File: src/rtl/pipe_haz_pkg.sv
// rtl/pipe_haz_pkg.sv - shared types and helpers for the hazard/forwarding scoreboard
package pipe_haz_pkg;

  localparam int REG_AW_DEF = 5;
  localparam int FWD_RF     = 0;

  // rd is sized for the default 32-register file
  typedef struct packed {
    logic                  v;
    logic [REG_AW_DEF-1:0] rd;
    logic                  ld;
  } haz_entry_t;

  function automatic logic is_zero_reg(input logic [REG_AW_DEF-1:0] r);
    return (r == '0);
  endfunction

endpackage

File: src/rtl/haz_match.sv
// rtl/haz_match.sv - youngest-first search of the in-flight writers for one source operand
module haz_match
  import pipe_haz_pkg::*;
#(
  parameter int DEPTH = 3,
  parameter int FWD_W = 2
) (
  input  haz_entry_t [DEPTH-1:0] stages,
  input  logic                   src_valid,
  input  logic [REG_AW_DEF-1:0]  src_addr,
  output logic                   hit,
  output logic [FWD_W-1:0]       k,
  output logic                   is_load
);

  // Scan oldest to youngest so the youngest matching stage is written last
  always_comb begin
    hit     = 1'b0;
    k       = '0;
    is_load = 1'b0;
    for (int j = DEPTH - 1; j >= 0; j--) begin
      if (src_valid && !is_zero_reg(src_addr) && stages[j].v && stages[j].rd == src_addr) begin
        hit     = 1'b1;
        k       = FWD_W'(j + 1);
        is_load = stages[j].ld;
      end
    end
  end

endmodule

File: src/rtl/pipe_hazard_scoreboard.sv
// rtl/pipe_hazard_scoreboard.sv - stage shift pipe, forwarding selects and load-use stall; HAZ_STATS_EN adds counters
module pipe_hazard_scoreboard
  import pipe_haz_pkg::*;
#(
  parameter  int NREGS      = 32,
  parameter  int DEPTH      = 3,
  parameter  int LOAD_STAGE = 2,
  parameter  int NSRC       = 2,
  localparam int REG_AW     = $clog2(NREGS),
  localparam int FWD_W      = $clog2(DEPTH + 1)
) (
  input  logic                   clk,
  input  logic                   reset,
  input  logic                   issue_valid,
  input  logic                   issue_we,
  input  logic                   issue_load,
  input  logic [REG_AW-1:0]      issue_rd,
  input  logic [NSRC-1:0]        src_valid,
  input  logic [NSRC*REG_AW-1:0] src_addr,
  input  logic                   flush,
  output logic                   stall,
  output logic [NSRC*FWD_W-1:0]  fwd_sel
`ifdef HAZ_STATS_EN
  ,
  output logic [31:0]            stall_cnt,
  output logic [31:0]            fwd_cnt
`endif
);

  haz_entry_t [DEPTH-1:0] stage_q, stage_d;
  logic [NSRC-1:0]        hazard;
  logic [NSRC*FWD_W-1:0]  sel_raw;
  logic                   accept;

  for (genvar i = 0; i < NSRC; i++) begin : g_src
    logic             hit;
    logic             ld;
    logic [FWD_W-1:0] k;

    haz_match #(.DEPTH(DEPTH), .FWD_W(FWD_W)) u_match (
      .stages   (stage_q),
      .src_valid(src_valid[i]),
      .src_addr (REG_AW_DEF'(src_addr[i*REG_AW +: REG_AW])),
      .hit      (hit),
      .k        (k),
      .is_load  (ld)
    );

    // A load not yet past LOAD_STAGE cannot be forwarded; the select falls back to the RF
    assign hazard[i] = hit && ld && (k < FWD_W'(LOAD_STAGE));
    assign sel_raw[i*FWD_W +: FWD_W] = (hit && !hazard[i]) ? k : FWD_W'(FWD_RF);
  end

  assign stall   = reset && issue_valid && !flush && (|hazard);
  assign fwd_sel = reset ? sel_raw : '0;
  assign accept  = issue_valid && issue_we && !is_zero_reg(REG_AW_DEF'(issue_rd)) && !stall && !flush;

  always_comb begin
    stage_d = '0;
    for (int j = 1; j < DEPTH; j++) begin
      stage_d[j] = stage_q[j-1];
    end
    if (accept) begin
      stage_d[0].v  = 1'b1;
      stage_d[0].rd = REG_AW_DEF'(issue_rd);
      stage_d[0].ld = issue_load;
    end
  end

  always_ff @(posedge clk) begin
    if (!reset) stage_q <= '0;
    else        stage_q <= stage_d;
  end

`ifdef HAZ_STATS_EN
  logic [31:0] stall_cnt_q, stall_cnt_d;
  logic [31:0] fwd_cnt_q, fwd_cnt_d;

  always_comb begin
    stall_cnt_d = stall_cnt_q;
    fwd_cnt_d   = fwd_cnt_q;
    if (stall && stall_cnt_q != 32'hFFFF_FFFF) stall_cnt_d = stall_cnt_q + 32'd1;
    if ((|fwd_sel) && fwd_cnt_q != 32'hFFFF_FFFF) fwd_cnt_d = fwd_cnt_q + 32'd1;
  end

  always_ff @(posedge clk) begin
    if (!reset) begin
      stall_cnt_q <= '0;
      fwd_cnt_q   <= '0;
    end else begin
      stall_cnt_q <= stall_cnt_d;
      fwd_cnt_q   <= fwd_cnt_d;
    end
  end

  assign stall_cnt = stall_cnt_q;
  assign fwd_cnt   = fwd_cnt_q;
`endif

endmodule
File: config.mk
export PLATFORM = ihp-sg13g2
export DESIGN_NAME = pipe_hazard_scoreboard
export DESIGN_NICKNAME = d
export VERILOG_FILES = /design/src/rtl/pipe_haz_pkg.sv /design/src/rtl/haz_match.sv /design/src/rtl/pipe_hazard_scoreboard.sv
export SDC_FILE = /design/constraint.sdc
export NUM_CORES = 1
export LEC_CHECK = 0
export BUFFER_PORTS_ARGS = -buffer_cell sg13g2_buf_1
export CORE_MARGIN = 24
export CORE_UTILIZATION = 55
export DETAILED_ROUTE_END_ITERATION = 10
export PLACE_DENSITY = 0.81
export RECOVER_POWER = 50
export SYNTH_ARGS = -nofsm -noshare
export SYNTH_HDL_FRONTEND = slang
export SYNTH_HIERARCHICAL = 1
export SYNTH_SLANG_ARGS = --single-unit
File: constraint.sdc
create_clock -name clk -period 2.2 [get_ports clk]
set_input_delay 0.44 -clock clk [delete_from_list [all_inputs] [get_ports clk]]
set_output_delay 0.44 -clock clk [all_outputs]
set_load 0.005 [all_outputs]
==> After elaboration in Yosys (flattened, before gate mapping) <==
Index checks and enable logic that the tools add are counted.
{ "op_classes": {"add_sub_neg": 0, "mul": 0, "div_mod_pow": 0, "n_lt_le_gt_ge": 2, "eq_ne": 6, "shifts": 0, "n_mux": 22, "bitwise_logic": 0, "n_reduce_logical": 39} }
{ "op_table": {"columns": ["operator", "count"], "rows": [
  ["== test 5 bit", 6],
  ["logical AND 1 bit", 27],
  ["2-to-1 mux 2 bit", 8],
  ["zero test 5 bit", 3],
  ["2-to-1 mux 1 bit", 12],
  ["zero test 1 bit", 7],
  ["2-to-1 mux 7 bit", 1],
  ["less-than comparator 2 bit (second input constant)", 2],
  ["2-to-1 mux 4 bit", 1],
  ["AND reduction 2 bit", 1],
  ["OR reduction 2 bit", 1]
]} }
{ "totals": {"register_bits": 21, "latch_bits": 0, "ram_bits": 0, "romBits": 0, "input_bits": 23, "output_inout_bits": 5, "wordCells": 78, "mem_count": 0} }

==> Longest topological paths before layout <==
Gate-level depths: netlist (run 1).
{ "logic_depth": {"depth_word": 16, "ltp_mapped": 8, "depth_no_buf": 8} }

==> Modules after synthesis <==
The synthesis (run 1) kept the hierarchy.
{ "modules_own_cells": {"columns": ["mod", "n_inst", "cells_per_inst", "area_each_um2", "seq_area_each_um2"], "rows": [
  ["pipe_hazard_scoreboard", 1, 66, 1427.9, 1028.8],
  ["haz_match", 2, 36, 440.9, 0.0]
]} }

==> Worst setup path after synthesis (run 1) <==
OpenSTA, ideal clock, no wires.
{ "synth_timing": {"path_type": "input-to-output", "startpoint": "in src_addr[9]", "endpoint": "out stall", "arrival_ps": 1650, "required_time_ps": 1760, "path_slack_ps": 110, "path_stages": 8, "n_path_buf": 0, "cell_sequence": "xor2_1 nor4_2 nand4_1 mux2_1 mux2_1 nand2b_1 o21ai_1 and4_1"} }
{ "synth_between": {"elab_chain_cells": 12, "word_cells_on_any_way": 26, "cone_classes": "order compare: 1; eq/ne: 3; mux: 9; reduce/logical: 13"} }
{ "synth_rtl": {"columns": ["element", "line_no", "source"], "rows": [
  ["start, declared", "pipe_hazard_scoreboard.sv:19", "input logic [NSRC*REG_AW-1:0] src_addr,"],
  ["zero test 5 bit", "pipe_haz_pkg.sv:15", "return (r == '0);"],
  ["zero test 1 bit", "haz_match.sv:22", "if (src_valid && !is_zero_reg(src_addr) && stages[j].v && stages[j].rd == src_addr) begin"],
  ["logical AND 1 bit (3 in a row)", "haz_match.sv:22", null],
  ["2-to-1 mux 1 bit (2 in a row)", "haz_match.sv:22", null],
  ["2-to-1 mux 1 bit (*)", "haz_match.sv:22", null],
  ["net g_src[1].ld", "pipe_hazard_scoreboard.sv:37", "logic ld;"],
  ["logical AND 1 bit (*) (2 in a row)", "pipe_hazard_scoreboard.sv:50", "assign hazard[i] = hit && ld && (k < FWD_W'(LOAD_STAGE));"],
  ["OR reduction 2 bit (*)", "pipe_hazard_scoreboard.sv:54", "assign stall = reset && issue_valid && !flush && (|hazard);"],
  ["logical AND 1 bit (*)", "pipe_hazard_scoreboard.sv:54", null],
  ["end, declared", "pipe_hazard_scoreboard.sv:21", "output logic stall,"]
]} }
Mark *: on every way through the listed nets, which the timed path passes. The rest lies on a longest branch.

==> Final worst setup path (run 1) <==
{ "layout_timing": {"startpoint": "in src_addr[8]", "endpoint": "out stall"} }
The elaborated chain is that of the path after synthesis.

==> results.txt, run 1 <==
GRT busiest layer -> Metal2
Peak VDD IR -> 1.84 mV
outcome -> finished with violations
worst min path class -> register to register
Post-Syn Instances -> 138
failing checks -> setup timing
Max Slew Vio Count -> 0
Cell Pwr Density -> 237 nW/µm²
min Tclk post-route -> 2.20 ns
Worst R2R Setup Slack -> 0.55 ns
Root Driver -> buf_2
FF-to-FF Start -> stage_d[19]
Metal3 Resource Use GR -> 8.11%
Worst setup SP type -> input pin
CTS clk-pin slew, worst paths -> 0.06 ns
layout cell share with drive strength beyond 1 -> 12.8%
CTS tree -> built
Static Leak -> 73.3 nW
number of library cell types mapped by synthesis -> 21
final setup fails -> 1
Routed Antenna Nets -> 0
clock buffer depth -> 2
Rows -> 16
WL/cell -> 24.0 µm
R2R cell count -> 10
drt total wl -> 5.06 mm
relative slew slack -> 86.5%
hold depth -> 1
worst hold slack -> 0.301 ns
synthesized cell area -> 2310 µm²
Yosys reg bits -> 21
Max FO, Critical Path -> 4
worst setup margin -> -0.00267 ns
Metal2 Use GR -> 14.8%
Tapcells -> 0
global-route wire length before repair -> 7.64 mm
initial antenna violation count -> 0
Buffers on Ports -> 27
DRT Pass-1 Iters -> 4
sinks on the clock net -> 21
most frequent cells in the layout -> buf_1, xor2_1, and2_1, dfrbpq_1, tiehi
period utilization -> 100%
Core Util, Final -> 78.2%
max-fanout violation count -> 0
Final Hold Fails -> 0
Data arrival, critical path -> 1.76 ns
P&R area growth vs syn -> 32.8%
hold path startpoint -> stage_d[20]
hpwl dp -> 4.14 mm
Initial Util -> 58.9%
core area -> 3920 µm²
total power draw -> 726 µW
clock skew -> 0.00596 ns
commonest non-fill, non-tap cell in the layout -> buf_1
ant diodes -> 0
critical path capture point type -> output pin
GRT Util Overall -> 5.54%
Die Wd -> 113 µm
FMAX -> 454 MHz
RSZ-0062 raised after global routing -> yes
H-tree depth -> 2
number of nets in the layout -> 233
CP Data Required Time -> 1.76 ns
pin count of the biggest net entering global routing -> 9
GRT overflow -> 0
Num CTS Buffers -> 5
io pins -> 28
Chip Height -> 113 µm
vias in the first global route -> 1150
GRT Metal4 Usage -> 0.0759%
YS warnings -> 5
First DRT Iteration DRCs -> 58
Worst Max-Slew Pin Slew -> 0.338 ns
cts hold-fix bufs -> 0
crit path kind -> input pin to output pin
Via Count -> 1156
setup TNS -> -0.00267 ns
DRC -> 0
register area share after synthesis -> 44.5%
reg2reg end -> stage_d[7]
Max Cap Viol -> 0
via density per instance -> 5.48
routability cong. -> 0.567
die area -> 12700 µm²
syn avg cell area -> 16.7 µm²
hold endpoint -> stage_q[20]
Skew-Pair Late Insertion Delay -> 0.20 ns
==> power by group <==
| part | internal, mW | switching, mW | total [mW] |
|---|---|---|---|
| logic | 0.0369 | 0.0360 | 0.0729 |
| registers | 0.517 | 0.00285 | 0.520 |
| clock network | 0.0495 | 0.0830 | 0.133 |
| total | 0.604 | 0.122 | 0.726 |
==> flip-flops by register name (all words and copies together), names as in the netlist <==
name / count
stage_q: 7
stage_d: 14
==> per-layer routing <==
layer	share of wire, %	routed length, µm
Metal5	0	0
Metal3	40	2050
Metal2	57	2860
Metal4	3.0	150
==> Yosys cell counts (all sizes together) <==
library cell   n  area (µm²)
buf            2        14.5
nor4          10         131
tiehi          1        7.26
and2          21         191
o21ai          3        27.2
and3           2        25.4
nand4          5        54.4
dfrbpq        21        1030
a21oi          3        27.2
nand2b         1        9.07
mux2           4        72.6
nand3b         1        12.7
and4           4        63.5
xnor2          6        87.1
nand2          4        29.0
nor3           6        54.4
nand3          5        45.4
xor2          24         348
inv           15        81.6
==> worst max-delay path by stage <==
stage | from | end | cells after the start
detailed placement | src_addr[8] | stall | 10
global route | src_addr[8] | stall | 11
global placement | src_addr[8] | stall | 10
CTS | src_addr[7] | stall | 10
floorplan | src_addr[9] | stall | 8
finish | src_addr[8] | stall | 11
==> layout make-up <==
type / instances / area [µm²]
clock buffer: 5 / 45.4
clock inverter: 3 / 16.3
fill: 156 / 853
inverter: 15 / 81.6
multi-input combinational: 99 / 1240
sequential: 21 / 1030
tie: 21 / 152
timing repair buffer: 47 / 499
==> through the flow <==
step	cells	instance area [µm²]	setup slack (ns)
6_report	211	3070	-0.00267
5_1_grt	211	3070	-0.0970
4_1_cts	208	2940	-0.00220
3_5_place_dp	198	2750	-0.171
3_3_place_gp	198	2750	-0.0693
2_1_floorplan	158	2450	0.110
==> critical path, cell delays in order <==
cell and delay, ns:
buf_16 0.06, buf_1 0.07, xor2_1 0.11, nor4_2 0.14
nand4_1 0.19, mux2_1 0.19, mux2_1 0.11, nand2b_2 0.06
o21ai_1 0.13, and4_1 0.19, buf_2 0.08
==> what timing repair did <==
item                       4_1_cts  5_1_grt
setup buffers                    2        5
gates resized for setup         17       12
pin swaps                        9        8
setup endpoints to repair        2        2
==> logic make-up after synthesis <==
kind of cell	Yosys count	synth area share, %
and+or+nand+nor	59	26.6
xor gates and xnor gates	30	18.9
DFF	21	44.5
buffers and inverters	17	4.16
AOI/OAI and AO/OA	6	2.36
muxes	4	3.14
other	1	0.314
Note: power is estimated with default switching activity, not from simulation.
==> run 2: changes to the inputs <==
--- a/config.mk
+++ b/config.mk
@@ -8,6 +8,7 @@
 export BUFFER_PORTS_ARGS = -buffer_cell sg13g2_buf_1
 export CORE_MARGIN = 24
 export CORE_UTILIZATION = 55
+export CTS_BUF_LIST = sg13g2_buf_16
 export DETAILED_ROUTE_END_ITERATION = 10
 export PLACE_DENSITY = 0.81
 export RECOVER_POWER = 50
==> run 2 against run 1 <==
The run still ends with setup timing unresolved. Critical endpoint unchanged. Via count is 4.4% higher. First-iteration DRC count is 71% higher. Non-clock buffer count fell by 2. Largest cell class unchanged.
==> results.txt, run 2 (synthesized netlist as in run 1, its figures left out) <==
outcome -> finished with violations
failing checks -> setup timing
Worst setup SP type -> input pin
wl on Metal2 -> 2.99 mm
worst min path class -> register to register
io pins -> 28
Highest Signal Layer -> Metal5
Metal3 wire len -> 2.14 mm
most frequent cells in the layout -> buf_1, xor2_1, and2_1, dfrbpq_1, tiehi
Final Hold Fails -> 0
Initial Util -> 58.9%
critical-path cell list -> buf_4, xor2_1, nor4_2, and4_2, mux2_1, mux2_1, nand3b_1, o21ai_1, and4_1, buf_2
First DRT Iteration DRCs -> 99
Tapcells -> 0
Data arrival, critical path -> 1.78 ns
routed wl Metal4 -> 504 µm
Multi-input gate area -> 1230 µm²
setup TNS -> -0.0158 ns
Cell Pwr Density -> 325 nW/µm²
Die Wd -> 113 µm
Worst Path Buf+Inv -> 2
pin count of the biggest net entering global routing -> 9
cell mode on critical path -> mux2_1
initial antenna violation count -> 0
max-fanout violation count -> 0
CP Data Required Time -> 1.76 ns
crit path kind -> input pin to output pin
WL/cell -> 27.0 µm
number of nets in the layout -> 231
FMAX -> 451 MHz
Top delay family on crit path -> simple AND/OR/NAND/NOR gates
drt total wl -> 5.65 mm
CTS clk-pin slew, worst paths -> 0.02 ns
DRC -> 0
Num CTS Buffers -> 5
RSZ-0062 raised after global routing -> yes
commonest non-fill, non-tap cell in the layout -> buf_1
sinks on the clock net -> 21
core area -> 3920 µm²
slowest cell on the critical path -> and4_2
P&R area growth vs syn -> 41.7%
clock buffer depth -> 2
Static Leak -> 70.1 nW
CTS tree -> built
GRT Util Overall -> 5.64%
DRT Pass-1 Iters -> 4
Rows -> 16
min Tclk post-route -> 2.22 ns
H-tree depth -> 2
final setup fails -> 1
relative slew slack -> 86.5%
Buffers on Ports -> 27
Routed Antenna Nets -> 0
critical path capture point type -> output pin
Max FO, Critical Path -> 4
Chip Height -> 113 µm
hpwl dp -> 4.14 mm
Peak VDD IR -> 3.62 mV
Largest register FFs -> 14
clock skew -> 0.00136 ns
period utilization -> 101%
Max Slew Vio Count -> 0
CP max stage delay -> 0.23 ns
die area -> 12700 µm²
Root Driver -> buf_16
worst hold slack -> 0.293 ns
number of fill cells -> 125
GRT overflow -> 0
worst setup margin -> -0.0158 ns
Skew-Pair Late Insertion Delay -> 0.13 ns
layout cell share with drive strength beyond 1 -> 12.4%
cts hold-fix bufs -> 0
routability cong. -> 0.567
vias in the first global route -> 1192
global-route wire length before repair -> 7.76 mm
via density per instance -> 5.78
Worst Max-Slew Pin Slew -> 0.338 ns
ant diodes -> 0
register area -> 1030 µm²
Max Cap Viol -> 0
Via Count -> 1207
-- run 2: changes by cell type in the layout (fill, tap and decap cells not counted) --
cell / change
buf_1: -2
buf_16: +6
buf_2: -7
buf_8: +1
nor4_1: +1
nor4_2: -1
-- run 2: timing repair --
item                                    CTS  global route
endpoints found under the setup margin    2             2
setup buffers                             2             3
gates resized for setup                  16            17
endpoints found under the hold margin     0             0
pin swaps                                 9             8
-- run 2: routing by layer --
layer	vias up	global-route usage, %
Metal1	604	-
Metal2	521	15.1
Metal3	78	8.20
Metal4	4	0.0759
Metal5	-	0
-- run 2: stage by stage --
| step | instance area [µm²] | power (mW) | worst slack, ns | utilization, % | instances |
|---|---|---|---|---|---|
| 2_1_floorplan | 2450 | 0.557 | 0.110 | - | 158 |
| 3_3_place_gp | 2750 | 0.580 | -0.0693 | 70.0 | 198 |
| 3_5_place_dp | 2750 | 0.583 | -0.171 | 70.0 | 198 |
| 4_1_cts | 3120 | 1.05 | -0.00266 | 79.6 | 208 |
| 5_1_grt | 3270 | 1.09 | -0.111 | 83.5 | 209 |
| 6_report | 3270 | 1.06 | -0.0158 | 83.5 | 209 |
-- run 2: worst paths after layout --
kind,start,end,slack [ns],cells past startpoint
worst min register to register,stage_d[20],stage_q[20],0.29,1
worst max register to register,stage_q[19],stage_d[7],0.55,10
worst max-delay path,src_addr[4],stall,-0.02,10
worst min-delay path,stage_d[20],stage_q[20],0.29,1
-- run 2: final cells by class --
class	instances	share of cell area [%]
clock buffer	5	6.93
clock inverter	3	0.499
inverter	15	2.49
multi-input combinational	99	37.6
sequential	21	31.4
tie	21	4.66
timing repair buffer	45	16.4
-- run 2: report_power, final --
group	switching [mW]	internal, mW	total (mW)
sequential	0.00274	0.523	0.526
clock	0.126	0.335	0.461
combinational	0.0374	0.0405	0.0780
==> run 3: changes to the inputs <==
--- a/config.mk
+++ b/config.mk
@@ -12,6 +12,7 @@
 export DETAILED_ROUTE_END_ITERATION = 10
 export PLACE_DENSITY = 0.81
 export RECOVER_POWER = 50
+export REMOVE_ABC_BUFFERS = 1
 export SYNTH_ARGS = -nofsm -noshare
 export SYNTH_HDL_FRONTEND = slang
 export SYNTH_HIERARCHICAL = 1
==> run 3 against run 2 <==
The flow still finishes with violations (setup timing). Setup slack worse by 0.075 ns. Hold slack better by 0.017 ns. Register-to-register slack worse by 0.27 ns. Die area unchanged. Total power down 0.29%. Global-route usage up 0.058 points. Core utilization down 0.93 points. Maximum frequency down 3.3%. Critical endpoint unchanged.
==> results.txt, run 3 (synthesized netlist as in run 1, its figures left out) <==
min Tclk post-route -> 2.29 ns
period utilization -> 104%
WL/cell -> 28.2 µm
GRT Metal4 Usage -> 0%
setup TNS -> -0.0908 ns
initial antenna violation count -> 0
number of fill cells -> 126
Die Wd -> 113 µm
Max Cap Viol -> 0
global-route wire length before repair -> 7.75 mm
critical-path cell list -> buf_1, xor2_1, nor4_2, nand4_1, mux2_1, mux2_1, nand3b_1, o21ai_1, and4_1, buf_2
vias in the first global route -> 1177
dpl cell area -> 2750 µm²
Skew-Pair Late Insertion Delay -> 0.13 ns
via density per instance -> 6.18
Initial Util -> 58.9%
Multi-input gate area -> 1230 µm²
GRT overflow -> 0
Data arrival, critical path -> 1.85 ns
most frequent cells in the layout -> buf_1, xor2_1, and2_1, dfrbpq_1, tiehi
commonest non-fill, non-tap cell in the layout -> buf_1
number of nets in the layout -> 239
worst min path class -> register to register
outcome -> finished with violations
routability cong. -> 0.546
clock skew -> 0.00255 ns
Final Hold Fails -> 0
Tapcells -> 0
final non-filler cell area -> 3240 µm²
io pins -> 28
RSZ-0062 raised after global routing -> yes
Max Slew Vio Count -> 0
CTS clk-pin slew, worst paths -> 0.02 ns
hold depth -> 1
layout cell share with drive strength beyond 1 -> 11.5%
worst hold slack -> 0.310 ns
CP Data Required Time -> 1.76 ns
DRT Pass-1 Iters -> 4
Peak VDD IR -> 3.43 mV
Top delay family on crit path -> simple AND/OR/NAND/NOR gates
Worst setup SP type -> input pin
Metal2 Use GR -> 15.7%
final setup fails -> 1
Metal3 Resource Use GR -> 8.02%
sinks on the clock net -> 21
Worst R2R Setup Slack -> 0.28 ns
Buffers on Ports -> 27
failing checks -> setup timing
First DRT Iteration DRCs -> 193
die area -> 12700 µm²
GRT Util Overall -> 5.70%
register area -> 1030 µm²
ant diodes -> 0
GRT busiest layer -> Metal2
H-tree depth -> 2
Chip Height -> 113 µm
FF-to-FF Start -> stage_d[19]
Static Leak -> 71.3 nW
Via Count -> 1342
reg2reg end -> stage_d[7]
cts hold-fix bufs -> 0
worst setup margin -> -0.0908 ns
Max FO, Critical Path -> 4
Largest register FFs -> 14
P&R area growth vs syn -> 40.1%
Routed Antenna Nets -> 0
pin count of the biggest net entering global routing -> 9
CP max stage delay -> 0.19 ns
cell mode on critical path -> mux2_1
core area -> 3920 µm²
hold endpoint -> stage_d[14]
Num CTS Buffers -> 5
FMAX -> 437 MHz
slowest cell on the critical path -> and4_1
drt total wl -> 6.12 mm
DP Worst Slack -> -0.124 ns
Worst Path Buf+Inv -> 2
hold path startpoint -> stage_d[7]
relative slew slack -> 86.8%
Rows -> 16
max-fanout violation count -> 0
Worst Max-Slew Pin Slew -> 0.330 ns
Cell Pwr Density -> 328 nW/µm²
R2R cell count -> 14
DRC -> 0
crit path kind -> input pin to output pin
clock buffer depth -> 2
CTS tree -> built
Root Driver -> buf_16
hpwl dp -> 3.78 mm
critical path capture point type -> output pin
run 3: cell types whose count changed in the layout (fill, tap and decap cells not counted), sizes merged:
cell,previous run,this run
buf,50,58
run 3: worst max path at each step:
stage | endpoint | startpoint | cells after the start | slack (ns)
floorplan | stall | src_addr[9] | 8 | 0.11
global placement | stall | src_addr[8] | 10 | -0.08
detailed placement | stall | src_addr[9] | 10 | -0.12
CTS | stall | src_addr[0] | 10 | 0.002
global route | stall | src_addr[4] | 10 | -0.18
finish | stall | src_addr[4] | 10 | -0.09
run 3: through the flow:
stage | power (mW) | utilization (%) | cells
2_1_floorplan | 0.555 | - | 156
3_3_place_gp | 0.580 | 70.2 | 199
3_5_place_dp | 0.583 | 70.2 | 199
4_1_cts | 1.05 | 79.2 | 213
5_1_grt | 1.09 | 82.6 | 217
6_report | 1.06 | 82.6 | 217
run 3: power breakdown:
part / switching [mW] / internal, mW / total [mW]
logic: 0.0395 / 0.0328 / 0.0724
registers: 0.00291 / 0.523 / 0.526
clock network: 0.128 / 0.335 / 0.463
total: 0.171 / 0.891 / 1.06
run 3: layer usage:
| metal | vias up | wire length (µm) |
|---|---|---|
| Metal1 | 620 | - |
| Metal2 | 599 | 3060 |
| Metal3 | 119 | 2300 |
| Metal4 | 4 | 748 |
| Metal5 | - | 10 |
run 3: timing repair:
item                       4_1_cts  5_1_grt
pin swaps                        8       12
setup buffers                    6        7
setup endpoints to repair        1        8
resized for setup               11       11
run 3: cell type report:
class	instances	area share (%)
clock buffers	5	7.01
clock inverters	3	0.504
inverters	15	2.52
multi-input cells	99	38.1
flip-flops and latches	21	31.8
tie cells	21	4.71
repair buffers	53	15.4
